[config.mk]
export PLATFORM = asap7
export DESIGN_NAME = uart_tx
export DESIGN_NICKNAME = d
export VERILOG_FILES = /design/src/rtl/uart_pkg.sv /design/src/rtl/uart_tx_parity_calc.sv /design/src/rtl/uart_tx.sv
export SDC_FILE = /design/constraint.sdc
export NUM_CORES = 1
export LEC_CHECK = 0
export BUFFER_PORTS_ARGS = -buffer_cell BUFx3_ASAP7_75t_R
export CORE_MARGIN = 1
export CORE_UTILIZATION = 63
export CORNER = WC
export DETAILED_ROUTE_END_ITERATION = 12
export GPL_ROUTABILITY_DRIVEN = 0
export GPL_TIMING_DRIVEN = 0
export MAX_ROUTING_LAYER = M5
export PLACE_DENSITY = 0.83
export SLEW_MARGIN = 20
export SYNTH_ARGS = -nofsm -noshare
export SYNTH_HDL_FRONTEND = slang
export SYNTH_SLANG_ARGS = --single-unit
[constraint.sdc]
# times in ps, capacitances in fF
create_clock -name clk -period 1155 [get_ports clk]
set_clock_uncertainty 20 [all_clocks]
set_input_delay 173.25 -clock clk [delete_from_list [all_inputs] [get_ports clk]]
set_output_delay 173.25 -clock clk [all_outputs]
set_load 3 [all_outputs]
[src/rtl/uart_pkg.sv]
// Shared definitions for the UART transmitter: FSM states, line levels and
// parity-type encodings.
package uart_pkg;

  typedef enum logic [2:0] {
    IDLE,
    START,
    DATA,
    PARITY,
    STOP
  } tx_state_e;

  typedef enum logic {
    PARITY_EVEN = 1'b0,
    PARITY_ODD  = 1'b1
  } parity_type_e;

  localparam logic START_BIT  = 1'b0;
  localparam logic STOP_BIT   = 1'b1;
  localparam logic IDLE_LEVEL = 1'b1;

endpackage

[src/rtl/uart_tx_parity_calc.sv]
// Combinational parity bit for a latched UART data word.
// Even parity makes the total count of ones even; odd makes it odd.
module uart_tx_parity_calc
  import uart_pkg::*;
#(
  parameter int DATA_WIDTH = 8
) (
  input  logic [DATA_WIDTH-1:0] data,
  input  logic                  parity_type,
  output logic                  parity_bit
);

  always_comb begin
    parity_bit = ^data;
    if (parity_type == PARITY_ODD) parity_bit = ~^data;
  end

endmodule

[src/rtl/uart_tx.sv]
// UART frame serializer: start bit, LSB-first data, optional parity, stop bit.
// One bit per clock; TX_out and busy are both registered.
module uart_tx
  import uart_pkg::*;
#(
  parameter int DATA_WIDTH = 8
) (
  input  logic                  clk,
  input  logic                  reset,
  input  logic                  parity_type,
  input  logic                  parity_enable,
  input  logic                  data_valid,
  input  logic [DATA_WIDTH-1:0] parallel_data,
  output logic                  TX_out,
  output logic                  busy
);

  localparam int CNT_W = (DATA_WIDTH > 1) ? $clog2(DATA_WIDTH) : 1;
  localparam logic [CNT_W-1:0] LAST_BIT = CNT_W'(DATA_WIDTH - 1);
  localparam logic [CNT_W-1:0] CNT_ONE  = CNT_W'(1);

  tx_state_e             state_q, state_d;
  logic [CNT_W-1:0]      cnt_q, cnt_d;
  logic [DATA_WIDTH-1:0] shift_q, shift_d;
  logic [DATA_WIDTH-1:0] data_q;
  logic                  ptype_q, pen_q;
  logic                  tx_d, busy_d, load;
  logic                  parity_bit;

  uart_tx_parity_calc #(
    .DATA_WIDTH(DATA_WIDTH)
  ) u_parity (
    .data       (data_q),
    .parity_type(ptype_q),
    .parity_bit (parity_bit)
  );

  // Next-state logic also produces the next line level so TX_out is a flop.
  always_comb begin
    state_d = state_q;
    cnt_d   = cnt_q;
    shift_d = shift_q;
    tx_d    = IDLE_LEVEL;
    busy_d  = 1'b1;
    load    = 1'b0;
    case (state_q)
      IDLE: begin
        busy_d = 1'b0;
        if (data_valid) begin
          load    = 1'b1;
          shift_d = parallel_data;
          cnt_d   = '0;
          tx_d    = START_BIT;
          busy_d  = 1'b1;
          state_d = START;
        end
      end
      START: begin
        tx_d    = shift_q[0];
        shift_d = shift_q >> 1;
        state_d = DATA;
      end
      DATA: begin
        if (cnt_q == LAST_BIT) begin
          if (pen_q) begin
            tx_d    = parity_bit;
            state_d = PARITY;
          end else begin
            tx_d    = STOP_BIT;
            state_d = STOP;
          end
        end else begin
          cnt_d   = cnt_q + CNT_ONE;
          tx_d    = shift_q[0];
          shift_d = shift_q >> 1;
        end
      end
      PARITY: begin
        tx_d    = STOP_BIT;
        state_d = STOP;
      end
      STOP: begin
        busy_d  = 1'b0;
        state_d = IDLE;
      end
      default: begin
        busy_d  = 1'b0;
        state_d = IDLE;
      end
    endcase
  end

  always_ff @(posedge clk or posedge reset) begin
    if (reset) begin
      state_q <= IDLE;
      cnt_q   <= '0;
      shift_q <= '0;
      data_q  <= '0;
      ptype_q <= 1'b0;
      pen_q   <= 1'b0;
      TX_out  <= IDLE_LEVEL;
      busy    <= 1'b0;
    end else begin
      state_q <= state_d;
      cnt_q   <= cnt_d;
      shift_q <= shift_d;
      TX_out  <= tx_d;
      busy    <= busy_d;
      // Frame configuration is frozen at acceptance.
      if (load) begin
        data_q  <= parallel_data;
        ptype_q <= parity_type;
        pen_q   <= parity_enable;
      end
    end
  end

endmodule

==> reports/summary.txt, run 1 <==
status - finished clean
critical path class - reg -> out
Worst Tran Pin Value - 105 ps
cts hold-fix bufs - 0
Rel. slew slack - 67.2%
period utilisation layout - 36.3%
DRT Pass-1 Iters - 2
Max clock buf depth - 2
Post-Route WL - 331 um
PnR worst setup slack - 736 ps
drt drc - 0
TNS Setup - 0 ps
maxcap violations - 0
IO Pins - 15
Register Area - 9.86 um^2
Detailed Place HPWL - 267 um
global-route wire length before repair - 564 um
n_diodes - 0
CP Launch Point - TX_out$_DFF_PP1_
Final setup viols - 0
Worst setup EP type - output pin
CTS Buf Count - 3
1st-iter DRT viols - 36
CP endpoint - TX_out
WHS - 61.7 ps
largest net degree at the start of global routing - 16
top cells by area, synth - DFFASRHQNx1 (48%), NAND2x1 (8.1%), OA21x2 (5.0%), AO21x1 (4.7%), OA211x2 (4.0%)
Worst-Skew Late Latency - 76 ps
IO buf count - 14
fin nets - 194
die width - 7.70 um
antenna viol nets, final - 0
Tmin final - 419 ps
drt via density - 5.95
post-synthesis sequential area ratio - 48.1%
syn_area_per_cell - 0.151 um^2
post-synth top area share - 48.1%
RSZ-0062 raised after global routing - false
Post-CTS Setup Bufs - 0
Static Leak - 0.206 uW
vias in the first global route - 1297
htree depth - 1
grt ovf - 0
Max FO, Critical Path - 1
post-synth cell types - 29
Worst Hold Class - reg -> reg
total core area - 30.6 um^2
Min-Delay Path Depth - 1
Slew Limit Fails - 0
CTS tree - done
clock-pin slew on the worst setup and hold paths - 67 ps
worst ir drop on vdd - 3730 uV
cell taking the most area after synthesis - DFFASRHQNx1
area delta synth->final - 19.2%
reg-to-reg endpoint - shift_q[0]$_DFFE_PP0P_
clock sinks - 26
Total GRT Usage - 9.73%
clk root buf - BUFx2
die height - 7.70 um
Reg2Reg Launch Point - state_q[0]$_DFFE_PP0P_
Yosys warnings - 1
multi-input logic area - 9.03 um^2
Tot Pwr - 130 uW
CTS resizes - 0
PwrDens - 5330 nW/um^2
Max Fclk - 2390 MHz
Cell Area, Synth - 20.5 um^2
Initial Util - 66.9%
R2R depth - 6
fin util - 79.7%
WP data arrival - 226 ps
FF-to-FF setup slack - 740 ps
Rows - 20
WP data required - 962 ps
final hold vios - 0
Mapped Cells - 136
fill count - 151
share of cells above drive strength 1 - 33.3%
total vias in the final route - 1310
Seq cells post-synth - 26
setup slack at placement - 717 ps
WL per Instance - 1.50 um
Die ar. - 59.3 um^2
Worst Setup Start Kind - register
[worst min path at each step]
| stage | start | to |
|---|---|---|
| 3_3_place_gp | shift_q[2]$_DFFE_PP0P_ | shift_q[2]$_DFFE_PP0P_ |
| 2_1_floorplan | shift_q[1]$_DFFE_PP0P_ | shift_q[1]$_DFFE_PP0P_ |
| 3_5_place_dp | shift_q[1]$_DFFE_PP0P_ | shift_q[1]$_DFFE_PP0P_ |
| 4_1_cts | shift_q[1]$_DFFE_PP0P_ | shift_q[1]$_DFFE_PP0P_ |
| 5_1_grt | shift_q[1]$_DFFE_PP0P_ | shift_q[1]$_DFFE_PP0P_ |
| 6_report | shift_q[1]$_DFFE_PP0P_ | shift_q[1]$_DFFE_PP0P_ |
[state kept, by name (all words and copies together), names as in the netlist]
register / cells
busy: 1
cnt_q: 3
pen_q: 1
data_q: 8
TX_out: 1
shift_q: 8
ptype_q: 1
state_q: 3
[placed cells by master, fill, tap and decap left out, drive strengths merged, types with 2 or more instances in the layout]
cell type   n
AO32        2
AND2        3
DFFASRHQN  26
OA211       7
BUF        26
OR3         4
INV        16
XNOR2       7
AOI21       4
NOR2        2
AO21       16
OA21       10
TIEHI      26
AND3        5
NAND2      19
[logic make-up (layout without fill, tap and decap cells)]
group	Yosys count	in the layout	share of synthesized area [%]
compound gates	40	40	20.2
simple gates	38	38	17.5
flops	26	26	48.1
buf+inv	23	42	7.55
xor+xnor	8	8	6.41
other cells	1	26	0.214
[stage by stage]
stage | cell area (um^2) | cells
after CTS | 24.4 | 220
after global routing | 24.4 | 220
after detailed placement | 24.1 | 216
after floorplan | 21.6 | 161
final | 24.4 | 220
after global placement | 24.0 | 215
[worst max-delay path, stage by stage (launching register included)]
cell         delay (ps)
DFFASRHQNx1         100
INVx1                18
BUFx3                31
[final cells by class]
cell class              instances  share of cell area, %
plain buffers                   8                   3.64
clock buffers                   3                  0.896
clock inverters                 1                  0.299
inverters                      15                   2.75
multi-input cells              86                   37.0
flip-flops and latches         26                   40.4
well taps                      40                   4.78
tie cells                      26                   4.66
repair buffers                 15                   5.62
[power by group]
part	total, uW	internal [uW]	switching (uW)	leakage (uW)
clock	8.64	2.43	6.21	0.00389
sequential	44.4	36.3	8.05	0.0643
combinational	77.1	43.3	33.6	0.137
[per-layer routing]
| layer | global-route usage, % | vias up | wire length (um) |
|---|---|---|---|
| M1 | - | 510 | - |
| M5 | 2.74 | 0 | 8 |
| M7 | - | - | 0 |
| M2 | 15.6 | 707 | 113 |
| M3 | 16.3 | 84 | 178 |
| M6 | - | 0 | 0 |
| M4 | 1.48 | 9 | 30 |
[cells in the mapped netlist]
library cell	count
OR2x2	1
AO21x1	11
DFFASRHQNx1	26
AO21x2	5
OA21x2	10
NOR2x1	2
INVx1	15
AND3x1	5
TIEHIx1	1
AO22x1	1
BUFx3	1
AND2x4	1
BUFx2	3
XNOR2x1	2
AND5x1	1
XOR2x2	1
OR3x1	4
BUFx4f	1
AO32x1	2
AND2x2	2
OR4x1	1
NOR3x1	1
BUFx8	1
XNOR2x2	5
NAND2x1	19
AOI21x1	4
NAND3x1	1
OA211x2	7
BUFx6f	2
Power figures use the tool's default switching activity.
==> inputs of run 2 (changes only) <==
--- a/config.mk
+++ b/config.mk
@@ -7,13 +7,13 @@
 export LEC_CHECK = 0
 export BUFFER_PORTS_ARGS = -buffer_cell BUFx3_ASAP7_75t_R
 export CORE_MARGIN = 1
-export CORE_UTILIZATION = 63
+export CORE_UTILIZATION = 58
 export CORNER = WC
 export DETAILED_ROUTE_END_ITERATION = 12
 export GPL_ROUTABILITY_DRIVEN = 0
 export GPL_TIMING_DRIVEN = 0
 export MAX_ROUTING_LAYER = M5
-export PLACE_DENSITY = 0.83
+export PLACE_DENSITY = 0.77
 export SLEW_MARGIN = 20
 export SYNTH_ARGS = -nofsm -noshare
 export SYNTH_HDL_FRONTEND = slang
==> constraint.sdc (replaced) <==
# times in ps, capacitances in fF
create_clock -name clk -period 420 [get_ports clk]
set_clock_uncertainty 20 [all_clocks]
set_input_delay 63 -clock clk [delete_from_list [all_inputs] [get_ports clk]]
set_output_delay 63 -clock clk [all_outputs]
set_load 3 [all_outputs]
==> reports/summary.txt, run 2 (same netlist as run 1, synthesis figures left out) <==
status - finished clean
PnR worst setup slack - 13.1 ps
Worst setup EP type - register
Initial Util - 61.3%
1st-iter DRT viols - 29
Max clock buf depth - 2
Final setup viols - 0
Worst Hold Class - in -> async
worst ir drop on vdd - 9380 uV
total core area - 33.4 um^2
Detailed Place HPWL - 260 um
Rel. slew slack - 63.9%
TNS Setup - 0 ps
Worst Tran Pin Value - 115 ps
Total GRT Usage - 9.75%
final instance area - 25.6 um^2
clock sinks - 26
Slew Limit Fails - 0
final hold vios - 0
Worst-Skew Late Latency - 75 ps
Max Fclk - 2460 MHz
drt via density - 5.89
WL per Instance - 1.47 um
Static Leak - 0.221 uW
Worst Setup Start Kind - register
placed cells - 218
most used cell, CP - NAND2x1
global-route wire length before repair - 581 um
htree depth - 1
crit-path cells - XOR2x2 > NAND2x1 > BUFx6f > NAND2x1 > OA211x2 > AOI21x1
Gate power share - 58.9%
Max FO, Critical Path - 10
n_diodes - 0
Flop pwr share - 33.3%
DRT Pass-1 Iters - 3
PwrDens - 14300 nW/um^2
WP data arrival - 434 ps
RSZ-0062 raised after global routing - false
die width - 7.94 um
IO Pins - 15
maxcap violations - 0
most frequent cells in the layout - DFFASRHQNx1 (26), TIEHIx1 (26), BUFx2 (20)
share of cells above drive strength 1 - 38.1%
Post-Route WL - 346 um
CTS Buf Count - 3
Tmin final - 407 ps
CTS tree - done
switch share - 36.0%
area delta synth->final - 25.0%
CTS resizes - 0
fin util - 76.7%
Max stage delay on crit path - 134 ps
Rows - 21
IO buf count - 14
Die ar. - 63.0 um^2
antenna viol nets, final - 0
switching pwr - 131 uW
setup slack at placement - 16.3 ps
fin nets - 208
DP Area - 24.2 um^2
internal power consumption - 233 uW
clock-pin slew on the worst setup and hold paths - 67 ps
die height - 7.94 um
largest net degree at the start of global routing - 18
clk root buf - BUFx2
grt ovf - 0
total vias in the final route - 1389
fill count - 178
Clock Power Share - 7.8%
Final Non-Filler Cells - 236
period utilisation layout - 96.9%
Top Registers - data_q x8, shift_q x8
vias in the first global route - 1323
drt drc - 0
WP data required - 447 ps
Slowest cell on crit path - DFFASRHQNx1
critical path class - reg -> reg
-- run 2: repair_timing --
action,in CTS,in global routing
setup buffers,0,2
endpoints found under the hold margin,26,1
setup endpoints to repair,0,4
hold buffers,11,1
-- run 2: per-layer routing --
metal | vias up | track usage [%] | wire length [um]
M2 | 770 | 16.0 | 129
M4 | 9 | 1.79 | 25
M3 | 72 | 16.3 | 184
M5 | 0 | 2.00 | 6
M7 | - | - | 0
M6 | 0 | - | 0
M1 | 538 | - | -
-- run 2: worst paths after layout --
path / from / endpoint / slack, ps / depth (start not counted)
worst max-delay path: state_q[0]$_DFFE_PP0P_ / shift_q[1]$_DFFE_PP0P_ / 13 / 6
worst min-delay path: reset / data_q[1]$_DFFE_PP0P_ / 4 / 3
worst max register to register: state_q[0]$_DFFE_PP0P_ / shift_q[1]$_DFFE_PP0P_ / 13 / 6
worst min register to register: shift_q[1]$_DFFE_PP0P_ / shift_q[1]$_DFFE_PP0P_ / 61 / 1
max in group asynchronous: reset / TX_out$_DFF_PP1_ / 264 / 4
min in group clk: parallel_data[5] / data_q[5]$_DFFE_PP0P_ / 16 / 3
-- run 2: worst max-delay path, delay by kind of cell, from the launching register on --
| kind | cells | cell delay [ps] |
|---|---|---|
| simple gates | 2 | 44 |
| flops | 1 | 134 |
| xor+xnor | 1 | 69 |
| compound gates | 2 | 74 |
| buf+inv | 1 | 38 |
-- run 2: power groups by stage --
| stage | Sequential (uW) | Combinational (uW) | Clock [uW] |
|---|---|---|---|
| 4_1_cts | 122 | 212 | 28.7 |
| 3_3_place_gp | 123 | 207 | 0 |
| 5_1_grt | 123 | 226 | 30.1 |
| 2_1_floorplan | 121 | 189 | 0 |
| 3_5_place_dp | 124 | 210 | 0 |
| 6_report | 121 | 215 | 28.6 |
-- run 2: layout make-up --
class                      count  area, um^2  share of cell area (%)
timing repair buffer          29        2.39                    9.34
tie                           26        1.14                    4.44
sequential                    26        9.86                    38.5
multi-input combinational     86        9.03                    35.3
tap                           42        1.22                    4.79
inverter                      15       0.671                    2.62
buffer                         8       0.889                    3.48
clock buffer                   4       0.394                    1.54
-- run 2: metrics by stage --
step / power [uW] / hold slack [ps]
floorplan: 310 / 55.1
CTS: 363 / 0.766
detailed placement: 334 / 63.9
finish: 365 / 4.32
global placement: 330 / 61.7
global route: 379 / 2.83
==> inputs of run 3 (changes only) <==
--- a/config.mk
+++ b/config.mk
@@ -7,13 +7,14 @@
 export LEC_CHECK = 0
 export BUFFER_PORTS_ARGS = -buffer_cell BUFx3_ASAP7_75t_R
 export CORE_MARGIN = 1
-export CORE_UTILIZATION = 58
+export CORE_UTILIZATION = 63
 export CORNER = WC
+export CTS_CLUSTER_SIZE = 24
 export DETAILED_ROUTE_END_ITERATION = 12
 export GPL_ROUTABILITY_DRIVEN = 0
 export GPL_TIMING_DRIVEN = 0
 export MAX_ROUTING_LAYER = M5
-export PLACE_DENSITY = 0.77
+export PLACE_DENSITY = 0.83
 export SLEW_MARGIN = 20
 export SYNTH_ARGS = -nofsm -noshare
 export SYNTH_HDL_FRONTEND = slang
==> constraint.sdc (replaced) <==
# times in ps, capacitances in fF
create_clock -name clk -period 500 [get_ports clk]
set_clock_uncertainty 20 [all_clocks]
set_input_delay 75 -clock clk [delete_from_list [all_inputs] [get_ports clk]]
set_output_delay 75 -clock clk [all_outputs]
set_load 3 [all_outputs]
==> reports/summary.txt, run 3 (same netlist as run 1, synthesis figures left out) <==
status - finished clean
WP data arrival - 443 ps
period utilisation layout - 83.0%
M3 wire length - 186 um
Detailed Place HPWL - 267 um
Final Non-Filler Cells - 231
clk root buf - BUFx2
critical path class - reg -> reg
Max clock buf depth - 2
CTS Buf Count - 3
RSZ-0062 raised after global routing - false
internal power consumption - 190 uW
delay-heaviest family, CP - flip-flops
M3 Use GR - 17.1%
Die ar. - 59.3 um^2
CTS resizes - 0
die height - 7.70 um
M4 wire len - 31 um
M2 track demand over resource - 15.4%
maxcap violations - 0
drt drc - 0
worst ir drop on vdd - 8580 uV
Worst setup EP type - register
crit-path cells - XOR2x2 > NAND2x1 > BUFx6f > NAND2x1 > OA211x2 > AOI21x1
drt via density - 5.81
total core area - 30.6 um^2
PwrDens - 12000 nW/um^2
DRT Pass-1 Iters - 2
busiest metal layer after global routing - M3
area delta synth->final - 23.1%
placed cells - 216
Static Leak - 0.216 uW
CTS tree - done
n_diodes - 0
Top Registers - data_q x8, shift_q x8
Max Fclk - 2410 MHz
vias in the first global route - 1348
switch share - 36.8%
die width - 7.70 um
grt ovf - 0
WP data required - 528 ps
fin nets - 205
Worst Tran Pin Value - 106 ps
Tmin final - 415 ps
Worst-Skew Late Latency - 76 ps
GR M4 Demand/Resource - 1.77%
antenna viol nets, final - 0
Rel. slew slack - 66.9%
clock-pin slew on the worst setup and hold paths - 67 ps
TNS Setup - 0 ps
Clock Power Share - 6.6%
htree depth - 1
Worst Setup Start Kind - register
IO Pins - 15
Max stage delay on crit path - 138 ps
Buf/Inv on CP - 1
most frequent cells in the layout - DFFASRHQNx1 (26), TIEHIx1 (26), NAND2x1 (19)
Gate power share - 59.4%
Post-Route WL - 342 um
WHS - 8.48 ps
Slowest cell on crit path - DFFASRHQNx1
clock sinks - 26
Final setup viols - 0
global-route wire length before repair - 582 um
WL per Instance - 1.48 um
share of cells above drive strength 1 - 37.2%
Initial Util - 66.9%
Rows - 20
switching pwr - 111 uW
Total GRT Usage - 10.0%
final hold vios - 0
most used cell, CP - NAND2x1
Flop pwr share - 34.0%
largest net degree at the start of global routing - 16
Max FO, Critical Path - 10
total vias in the final route - 1341
Slew Limit Fails - 0
Worst Hold Class - in -> async
1st-iter DRT viols - 27
IO buf count - 14
DRT M2 WL - 114 um
run 3: area by class of cell:
cell class / count / area, um^2
sequential: 26 / 9.86
timing repair buffer: 26 / 2.17
fill: 139 / 5.41
multi-input combinational: 86 / 9.03
clock inverter: 1 / 0.0729
inverter: 15 / 0.671
tap: 40 / 1.17
tie: 26 / 1.14
buffer: 8 / 0.889
clock buffer: 3 / 0.219
run 3: through the flow:
stage                     setup slack (ps)  power, uW  util, %  cell area [um^2]
after floorplan                        115        261        -              21.6
after global placement                98.7        277     78.2              24.0
after detailed placement              96.0        281     78.8              24.1
after CTS                             84.9        302     82.3              25.2
after global routing                  73.8        313     82.3              25.2
final                                 84.9        302     82.3              25.2
run 3: worst register-to-register path, delay by kind of cell, from the launching register on:
kind	cells	stage delay, ps
flip-flops	1	138
XOR/XNOR	1	70
AO/OA/AOI/OAI	2	74
buffers and inverters	1	39
AND/OR/NAND/NOR	2	47
run 3: power by group through the flow:
stage          Clock (uW)  Sequential [uW]  Combinational (uW)
2_1_floorplan           0              101                 159
3_3_place_gp            0              103                 173
3_5_place_dp            0              104                 177
4_1_cts              20.4              103                 179
5_1_grt              22.1              104                 187
6_report             20.0              102                 179
run 3: repair_timing:
item	CTS	global route
endpoints found under the setup margin	0	0
setup buffers	0	0
hold endpoints to repair	24	0
hold buffers	11	0
run 3: layer usage:
metal / share of wire, % / up-vias
M1: - / 532
M2: 33 / 720
M3: 54 / 80
M4: 9.1 / 9
M5: 2.6 / 0
M6: 0 / 0
M7: 0 / -
run 3: worst paths after layout:
| kind | slack, ps | depth (start not counted) | endpoint | start |
|---|---|---|---|---|
| min in group clk | 15 | 3 | shift_q[7]$_DFFE_PP0P_ | parallel_data[7] |
| setup / recovery | 85 | 6 | shift_q[0]$_DFFE_PP0P_ | state_q[0]$_DFFE_PP0P_ |
| hold reg to reg | 62 | 1 | shift_q[1]$_DFFE_PP0P_ | shift_q[1]$_DFFE_PP0P_ |
| setup reg to reg | 85 | 6 | shift_q[0]$_DFFE_PP0P_ | state_q[0]$_DFFE_PP0P_ |
| max in group asynchronous | 345 | 4 | TX_out$_DFF_PP1_ | reset |
| hold / removal | 8 | 3 | cnt_q[1]$_DFFE_PP0P_ | reset |
